`src/rtl/aes_pkg.sv`:
```
// aes_pkg: shared AES tables and helpers for the sequential key expander.
// Holds the S-box, xtime, RCON_INIT, the FSM state type and the NK legality check.
package aes_pkg;

  typedef enum logic [1:0] {
    OCIOSO = 2'd0,
    GERA   = 2'd1,
    DRENA  = 2'd2
  } estado_e;

  localparam logic [7:0] RCON_INIT = 8'h01;

  localparam logic [7:0] SBOX [256] = '{
    8'h63, 8'h7c, 8'h77, 8'h7b, 8'hf2, 8'h6b, 8'h6f, 8'hc5,
    8'h30, 8'h01, 8'h67, 8'h2b, 8'hfe, 8'hd7, 8'hab, 8'h76,
    8'hca, 8'h82, 8'hc9, 8'h7d, 8'hfa, 8'h59, 8'h47, 8'hf0,
    8'had, 8'hd4, 8'ha2, 8'haf, 8'h9c, 8'ha4, 8'h72, 8'hc0,
    8'hb7, 8'hfd, 8'h93, 8'h26, 8'h36, 8'h3f, 8'hf7, 8'hcc,
    8'h34, 8'ha5, 8'he5, 8'hf1, 8'h71, 8'hd8, 8'h31, 8'h15,
    8'h04, 8'hc7, 8'h23, 8'hc3, 8'h18, 8'h96, 8'h05, 8'h9a,
    8'h07, 8'h12, 8'h80, 8'he2, 8'heb, 8'h27, 8'hb2, 8'h75,
    8'h09, 8'h83, 8'h2c, 8'h1a, 8'h1b, 8'h6e, 8'h5a, 8'ha0,
    8'h52, 8'h3b, 8'hd6, 8'hb3, 8'h29, 8'he3, 8'h2f, 8'h84,
    8'h53, 8'hd1, 8'h00, 8'hed, 8'h20, 8'hfc, 8'hb1, 8'h5b,
    8'h6a, 8'hcb, 8'hbe, 8'h39, 8'h4a, 8'h4c, 8'h58, 8'hcf,
    8'hd0, 8'hef, 8'haa, 8'hfb, 8'h43, 8'h4d, 8'h33, 8'h85,
    8'h45, 8'hf9, 8'h02, 8'h7f, 8'h50, 8'h3c, 8'h9f, 8'ha8,
    8'h51, 8'ha3, 8'h40, 8'h8f, 8'h92, 8'h9d, 8'h38, 8'hf5,
    8'hbc, 8'hb6, 8'hda, 8'h21, 8'h10, 8'hff, 8'hf3, 8'hd2,
    8'hcd, 8'h0c, 8'h13, 8'hec, 8'h5f, 8'h97, 8'h44, 8'h17,
    8'hc4, 8'ha7, 8'h7e, 8'h3d, 8'h64, 8'h5d, 8'h19, 8'h73,
    8'h60, 8'h81, 8'h4f, 8'hdc, 8'h22, 8'h2a, 8'h90, 8'h88,
    8'h46, 8'hee, 8'hb8, 8'h14, 8'hde, 8'h5e, 8'h0b, 8'hdb,
    8'he0, 8'h32, 8'h3a, 8'h0a, 8'h49, 8'h06, 8'h24, 8'h5c,
    8'hc2, 8'hd3, 8'hac, 8'h62, 8'h91, 8'h95, 8'he4, 8'h79,
    8'he7, 8'hc8, 8'h37, 8'h6d, 8'h8d, 8'hd5, 8'h4e, 8'ha9,
    8'h6c, 8'h56, 8'hf4, 8'hea, 8'h65, 8'h7a, 8'hae, 8'h08,
    8'hba, 8'h78, 8'h25, 8'h2e, 8'h1c, 8'ha6, 8'hb4, 8'hc6,
    8'he8, 8'hdd, 8'h74, 8'h1f, 8'h4b, 8'hbd, 8'h8b, 8'h8a,
    8'h70, 8'h3e, 8'hb5, 8'h66, 8'h48, 8'h03, 8'hf6, 8'h0e,
    8'h61, 8'h35, 8'h57, 8'hb9, 8'h86, 8'hc1, 8'h1d, 8'h9e,
    8'he1, 8'hf8, 8'h98, 8'h11, 8'h69, 8'hd9, 8'h8e, 8'h94,
    8'h9b, 8'h1e, 8'h87, 8'he9, 8'hce, 8'h55, 8'h28, 8'hdf,
    8'h8c, 8'ha1, 8'h89, 8'h0d, 8'hbf, 8'he6, 8'h42, 8'h68,
    8'h41, 8'h99, 8'h2d, 8'h0f, 8'hb0, 8'h54, 8'hbb, 8'h16
  };

  function automatic logic [7:0] sbox(input logic [7:0] b);
    return SBOX[b];
  endfunction

  // Multiply by x in GF(2^8); 0x80 wraps to 0x1B.
  function automatic logic [7:0] xtime(input logic [7:0] b);
    return {b[6:0], 1'b0} ^ (b[7] ? 8'h1b : 8'h00);
  endfunction

  function automatic bit nk_legal(input int nk);
    return (nk == 4) || (nk == 6) || (nk == 8);
  endfunction

endpackage

```
`src/rtl/sub_palavra.sv`:
```
// sub_palavra: SubWord, four parallel S-box lookups on a 32-bit word.
// Ports: palavra_i word in, palavra_o substituted word out (combinational).
module sub_palavra
  import aes_pkg::*;
(
  input  logic [31:0] palavra_i,
  output logic [31:0] palavra_o
);

  for (genvar k = 0; k < 4; k++) begin : g_byte
    assign palavra_o[8*k +: 8] = sbox(palavra_i[8*k +: 8]);
  end

endmodule

```
`src/rtl/expande_chave_seq.sv`:
```
// expande_chave_seq: sequential AES key expander, one schedule word per clock,
// streaming NR+1 round keys over valid/ready. Optional macro EXPANDE_CHAVE_ABORTA_EN
// lets inicio abort and restart a busy run.
// Ports: clk, rst (async high), inicio/chave start+key, ocupado busy,
// rk_valido/rk_pronto handshake, rk_dado/rk_indice/rk_ultimo round key.
module expande_chave_seq
  import aes_pkg::*;
#(
  parameter int NK = 4
) (
  input  logic         clk,
  input  logic         rst,
  input  logic         inicio,
  input  logic [255:0] chave,
  output logic         ocupado,
  output logic         rk_valido,
  input  logic         rk_pronto,
  output logic [127:0] rk_dado,
  output logic [3:0]   rk_indice,
  output logic         rk_ultimo
);

  localparam int         NR     = NK + 6;
  localparam int         NW     = 4 * (NR + 1);
  localparam logic [5:0] I_LAST = 6'(NW - 1);
  localparam logic [2:0] J_MAX  = 3'(NK - 1);
  localparam logic [3:0] R_LAST = 4'(NR);

  if (!nk_legal(NK)) begin : g_nk_ilegal
    $error("expande_chave_seq: NK must be 4, 6 or 8");
  end

  estado_e      st_q, st_d;
  logic [31:0]  win_q [NK];
  logic [31:0]  win_d [NK];
  logic [31:0]  acc_q [3];
  logic [31:0]  acc_d [3];
  logic [5:0]   i_q, i_d;
  logic [2:0]   j_q, j_d;
  logic [7:0]   rcon_q, rcon_d;
  logic         vld_q, vld_d;
  logic [127:0] dado_q, dado_d;
  logic [3:0]   idx_q, idx_d;

  logic [31:0] ant;
  logic [31:0] sub_in;
  logic [31:0] sub_out;
  logic [31:0] w_nova;
  logic        eh_chave;
  logic        j_zero;
  logic        j_quatro;
  logic        xfer;
  logic        grupo_fim;
  logic        stall;
  logic        avanca;
  logic        inicia;

  // Short keys leave the low chave bits unread.
  logic unused_chave;
  assign unused_chave = ^chave;

  // The window doubles as key buffer: it is loaded with the key words,
  // so for i < NK the oldest slot already is key word i.
  assign ant      = win_q[NK-1];
  assign eh_chave = (i_q < 6'(NK));
  assign j_zero   = (j_q == 3'd0);
  assign j_quatro = (NK == 8) && (j_q == 3'd4);
  assign sub_in   = j_zero ? {ant[23:0], ant[31:24]} : ant;

  sub_palavra u_sub (
    .palavra_i (sub_in),
    .palavra_o (sub_out)
  );

  always_comb begin
    w_nova = win_q[0] ^ ant;
    if (eh_chave) begin
      w_nova = win_q[0];
    end else if (j_zero) begin
      w_nova = win_q[0] ^ sub_out ^ {rcon_q, 24'h0};
    end else if (j_quatro) begin
      w_nova = win_q[0] ^ sub_out;
    end
  end

  assign xfer      = vld_q && rk_pronto;
  assign grupo_fim = (i_q[1:0] == 2'd3);
  // A finished group cannot land while the output is still owned.
  assign stall     = grupo_fim && vld_q && !rk_pronto;
  assign avanca    = (st_q == GERA) && !stall;

`ifdef EXPANDE_CHAVE_ABORTA_EN
  assign inicia = inicio;
`else
  assign inicia = inicio && (st_q == OCIOSO);
`endif

  always_comb begin
    st_d   = st_q;
    win_d  = win_q;
    acc_d  = acc_q;
    i_d    = i_q;
    j_d    = j_q;
    rcon_d = rcon_q;
    vld_d  = vld_q;
    dado_d = dado_q;
    idx_d  = idx_q;

    if (xfer) vld_d = 1'b0;

    unique case (st_q)
      OCIOSO: begin
      end
      GERA: begin
        if (avanca) begin
          for (int k = 0; k < NK - 1; k++) win_d[k] = win_q[k+1];
          win_d[NK-1] = w_nova;
          acc_d[0] = acc_q[1];
          acc_d[1] = acc_q[2];
          acc_d[2] = w_nova;
          i_d = i_q + 6'd1;
          j_d = (j_q == J_MAX) ? 3'd0 : j_q + 3'd1;
          if (!eh_chave && j_zero) rcon_d = xtime(rcon_q);
          // Reload may coincide with a transfer: no bubble.
          if (grupo_fim) begin
            dado_d = {acc_q[0], acc_q[1], acc_q[2], w_nova};
            idx_d  = i_q[5:2];
            vld_d  = 1'b1;
          end
          if (i_q == I_LAST) st_d = DRENA;
        end
      end
      DRENA: begin
        if (xfer) st_d = OCIOSO;
      end
      default: st_d = OCIOSO;
    endcase

    if (inicia) begin
      st_d   = GERA;
      i_d    = 6'd0;
      j_d    = 3'd0;
      rcon_d = RCON_INIT;
      vld_d  = 1'b0;
      for (int k = 0; k < NK; k++) win_d[k] = chave[255-32*k -: 32];
    end
  end

  always_ff @(posedge clk or posedge rst) begin
    if (rst) begin
      st_q   <= OCIOSO;
      i_q    <= 6'd0;
      j_q    <= 3'd0;
      rcon_q <= 8'h00;
      vld_q  <= 1'b0;
      dado_q <= '0;
      idx_q  <= 4'd0;
      for (int k = 0; k < NK; k++) win_q[k] <= '0;
      for (int k = 0; k < 3; k++) acc_q[k] <= '0;
    end else begin
      st_q   <= st_d;
      i_q    <= i_d;
      j_q    <= j_d;
      rcon_q <= rcon_d;
      vld_q  <= vld_d;
      dado_q <= dado_d;
      idx_q  <= idx_d;
      for (int k = 0; k < NK; k++) win_q[k] <= win_d[k];
      for (int k = 0; k < 3; k++) acc_q[k] <= acc_d[k];
    end
  end

  assign ocupado   = (st_q != OCIOSO);
  assign rk_valido = vld_q;
  assign rk_dado   = dado_q;
  assign rk_indice = idx_q;
  assign rk_ultimo = vld_q && (idx_q == R_LAST);

endmodule
```
`config.mk`:
```
export PLATFORM = ihp-sg13g2
export DESIGN_NAME = expande_chave_seq
export DESIGN_NICKNAME = d
export VERILOG_FILES = /design/src/rtl/aes_pkg.sv /design/src/rtl/sub_palavra.sv /design/src/rtl/expande_chave_seq.sv
export SDC_FILE = /design/constraint.sdc
export NUM_CORES = 2
export LEC_CHECK = 0
export BUFFER_PORTS_ARGS = -buffer_cell sg13g2_buf_2
export CORE_MARGIN = 22
export CORE_UTILIZATION = 50
export CTS_CLUSTER_SIZE = 5
export DETAILED_ROUTE_END_ITERATION = 10
export PLACE_DENSITY = 0.81
export SLEW_MARGIN = 20
export SYNTH_ARGS = -nofsm -noshare
export SYNTH_HDL_FRONTEND = slang
export SYNTH_HIERARCHICAL = 1
export SYNTH_SLANG_ARGS = --single-unit
```
`constraint.sdc`:
```
create_clock -name clk -period 16.6 [get_ports clk]
set_input_delay 0.83 -clock clk [delete_from_list [all_inputs] [get_ports clk]]
set_output_delay 0.83 -clock clk [all_outputs]
set_load 0.01 [all_outputs]
```
==> impl_metrics.tcl <==
set metrics [dict create \
    status "finished, violations left" \
    violations "max-fanout violations" \
    synth_seq_cells 376 \
    postCtsHoldBufs 0 \
    vdd_ir_drop_max_mv 0.952 \
    swShare 0.153 \
    cts_setup_buffers 0 \
    crit_type "flip-flop to flip-flop" \
    crit_fanout 8 \
    path_cells "nor3_2 -> buf_1 -> buf_1 -> buf_1 -> mux2_1 -> buf_1 -> buf_1 -> nor2b_1 -> nor4_1 -> a21o_1 -> o21ai_1 -> a22oi_1 -> a221oi_1 -> mux2_1 -> nand2_1 -> xor2_1 -> o21ai_1" \
    cts.clk_slew.worst_paths_ns 0.02 \
    drt-pass1-iter-count 5 \
    ctsLongestPathBuffers 3 \
    grt_antenna_before_repair 0 \
    die_area_um2 144000 \
    mostFrequentLayoutCells "buf_1 (585), o21ai_1 (505), nand2_1 (456)" \
    ys_seq_area_frac 0.327 \
    max_slew_margin 0.754 \
    layoutNonFillerInstCount 4305 \
    drv_fanout 1 \
    hpwl_um 125000 \
    synthFlopType "dfrbpq_1" \
    grt_pass1_vias 32264 \
    cts.sinks 376 \
    drv_cap 0 \
    n_fill_cell 5946 \
    initial_core_util 0.505 \
    final_common_cell "buf_1" \
    std_cell_rows 88 \
    vias_per_cell 8.02 \
    wl_per_cell_um 39.0 \
    p_int_mw 2.09 \
    worst_slew_pin_slew_ns 0.616 \
    place_ws_ns 12.92 \
    powerDensity_nw_per_um2 40.9 \
    finalMaxSlewViolations 0 \
    setup_viol 0 \
    h-tree-depth 4 \
    chipWidth_um 380 \
    critPathRequiredTime_ns 16.78 \
    clock_skew_ns 0.0185 \
    p_sw_uw 377 \
    ctsRootBufferMaster "buf_16" \
    setup_tns_ns 0 \
    layout_setup_ws_ns 12.71 \
    holdWs_ns 0.286 \
    cp.arrival_ns 4.08 \
    synth_cell_types 41 \
    crit_family "buffers and inverters" \
    gp_congestion 0.668 \
    clk_latency_ns 0.33 \
    cp-start-kind "flip-flop" \
    die_h_um 380 \
    cp_num_buf_inv 5 \
    dr_total_vias 34534 \
    drt-initial-drc-count 4637 \
    cts_resized 0 \
    slowest_stage "nor2b_1" \
    hp-class "flip-flop to flip-flop" \
    route.metal3.wl_um 71900 \
    pwr-share-seq 0.497 \
    finalCritPeriodShare 0.235 \
    p_leak_nw 3620 \
    grt_use_total 0.145 \
    synth.avg_cell_area_um2 14.5 \
    fin_nets 4561 \
    antenna_left 0 \
    wirelength_um 168000 \
    netlist_instances 3886 \
    antenna_cells 0 \
    wl_metal2_um 69500 \
    grt_pass1_wl_um 246000 \
    grt-ovfl-total 0 \
    hold_viol 0 \
    routed-wl-metal4_um 22300 \
    drc 0 \
    path_common_cell "buf_1" \
    rsz0062_at_grt "no" \
    cts_tree "built" \
    comb_power_share 0.012 \
    max_freq_mhz 257 \
    cp-end-kind "flip-flop" \
    drive_above_1_share 0.102 \
    synth.cell_area_um2 56400 \
    p_clk_frac 0.491 \
    synth_nets 4146 \
    dp_cells 4206 \
    n_tap_cell 0 \
    min_period_ns 3.89 \
    core_area_um2 112000 \
    ios 395 \
    portBuffers 266 \
    cpPeakStageDelay_ns 0.45 \
    grt_max_degree 17 \
    ys_warn_count 4 \
    syn2layout_area_growth_pct 7.11 \
    p_total_mw 2.47 \
    cts_buffers 93 \
]
## registers in the layout, summed over array words and instances (netlist names)
signal	flops
i_q	6
j_q	3
rk_dado	128
rk_indice	4
win_q	96
ant	32
rcon_q	8
acc_q	96
st_q	2
rk_valido	1
## per-layer routing
layer / track usage / share of wire
Metal3: 0.228 / 0.43
Metal2: 0.337 / 0.41
Metal5: 0.00671 / 0.025
Metal4: 0.0229 / 0.13
## stage by stage
| step | util | area (um^2) |
|---|---|---|
| detailed placement | 0.501 | 56000 |
| global placement | 0.501 | 56000 |
| finish | 0.541 | 60400 |
| global route | 0.541 | 60400 |
| floorplan | - | 56400 |
| CTS | 0.541 | 60400 |
## cell type report
| cell class | count | area [um^2] | share of cell area |
|---|---|---|---|
| Clock buffer | 98 | 4420 | 0.0732 |
| Clock inverter | 1 | 5.44 | 0.0000901 |
| Inverter | 39 | 265 | 0.00439 |
| Multi-Input combinational cell | 2940 | 30600 | 0.507 |
| Sequential cell | 376 | 18400 | 0.305 |
| Timing Repair Buffer | 851 | 6660 | 0.110 |
## worst paths after layout
kind	from	to	slack, ns	cells after the start
min in group asynchronous	rst	rk_dado[92]	0.79	2
worst min-delay path	rk_dado[29]	rk_dado[29]	0.29	2
worst max register to register	j_q[0]	acc_q[22]	12.71	17
worst min register to register	rk_dado[29]	rk_dado[29]	0.29	2
max in group asynchronous	rst	win_q[53]	14.26	8
worst max-delay path	j_q[0]	acc_q[22]	12.71	17
## kinds of logic after synthesis
group	after synthesis	synth area share
DFF	376	0.327
xor gates and xnor gates	66	0.0170
and+or+nand+nor	1331	0.204
buffers and inverters	570	0.130
muxes	295	0.0953
AOI/OAI and AO/OA	1248	0.227
## worst register-to-register path, stage delays in order, from the launching register on
cell and delay, ns:
dfrbpq_1 0.22, nor3_2 0.30, buf_1 0.27, buf_1 0.24
buf_1 0.21, mux2_1 0.23, buf_1 0.21, buf_1 0.22
nor2b_1 0.45, nor4_1 0.13, a21o_1 0.13, o21ai_1 0.13
a22oi_1 0.09, a221oi_1 0.28, mux2_1 0.17, nand2_1 0.08
xor2_1 0.27, o21ai_1 0.12
## synthesized netlist by cell type (3+ instances only)
| master | number | area (um^2) |
|---|---|---|
| o21ai_1 | 505 | 4580 |
| nand2_1 | 456 | 3310 |
| dfrbpq_1 | 376 | 18400 |
| mux2_1 | 294 | 5330 |
| a21oi_1 | 293 | 2660 |
| a22oi_1 | 237 | 2570 |
| buf_2 | 210 | 1910 |
| nor2_1 | 193 | 1400 |
| a221oi_1 | 154 | 2240 |
| buf_4 | 121 | 1760 |
| nand3_1 | 120 | 1090 |
| buf_8 | 111 | 2620 |
| nand2b_1 | 102 | 925 |
| nor2b_1 | 86 | 780 |
| buf_1 | 85 | 617 |
| nor3_1 | 67 | 608 |
| a21o_1 | 58 | 737 |
| and2_1 | 57 | 517 |
| or2_1 | 55 | 499 |
| xor2_1 | 47 | 682 |
| nor4_1 | 36 | 392 |
| nand4_1 | 33 | 359 |
| and3_1 | 23 | 292 |
| nand3b_1 | 21 | 267 |
| xnor2_1 | 19 | 276 |
| inv_1 | 18 | 98.0 |
| inv_2 | 17 | 123 |
| nor2b_2 | 16 | 203 |
| nand2_2 | 15 | 163 |
| nor2_2 | 13 | 142 |
| or3_1 | 13 | 165 |
| or4_1 | 11 | 160 |
| and4_1 | 6 | 87.1 |
| buf_16 | 4 | 181 |
| inv_4 | 4 | 43.5 |
| nand2b_2 | 3 | 43.5 |
| nor3_2 | 3 | 49.0 |
## power by group through the flow
stage | Sequential (mW) | Clock [mW] | Combinational (mW)
finish | 1.23 | 1.21 | 0.0298
global route | 1.23 | 1.24 | 0.0315
CTS | 1.23 | 1.20 | 0.0295
detailed placement | 1.24 | 0 | 0.0286
global placement | 1.24 | 0 | 0.0284
floorplan | 1.26 | 0 | 0.00891
Power figures use the tool's default switching activity.
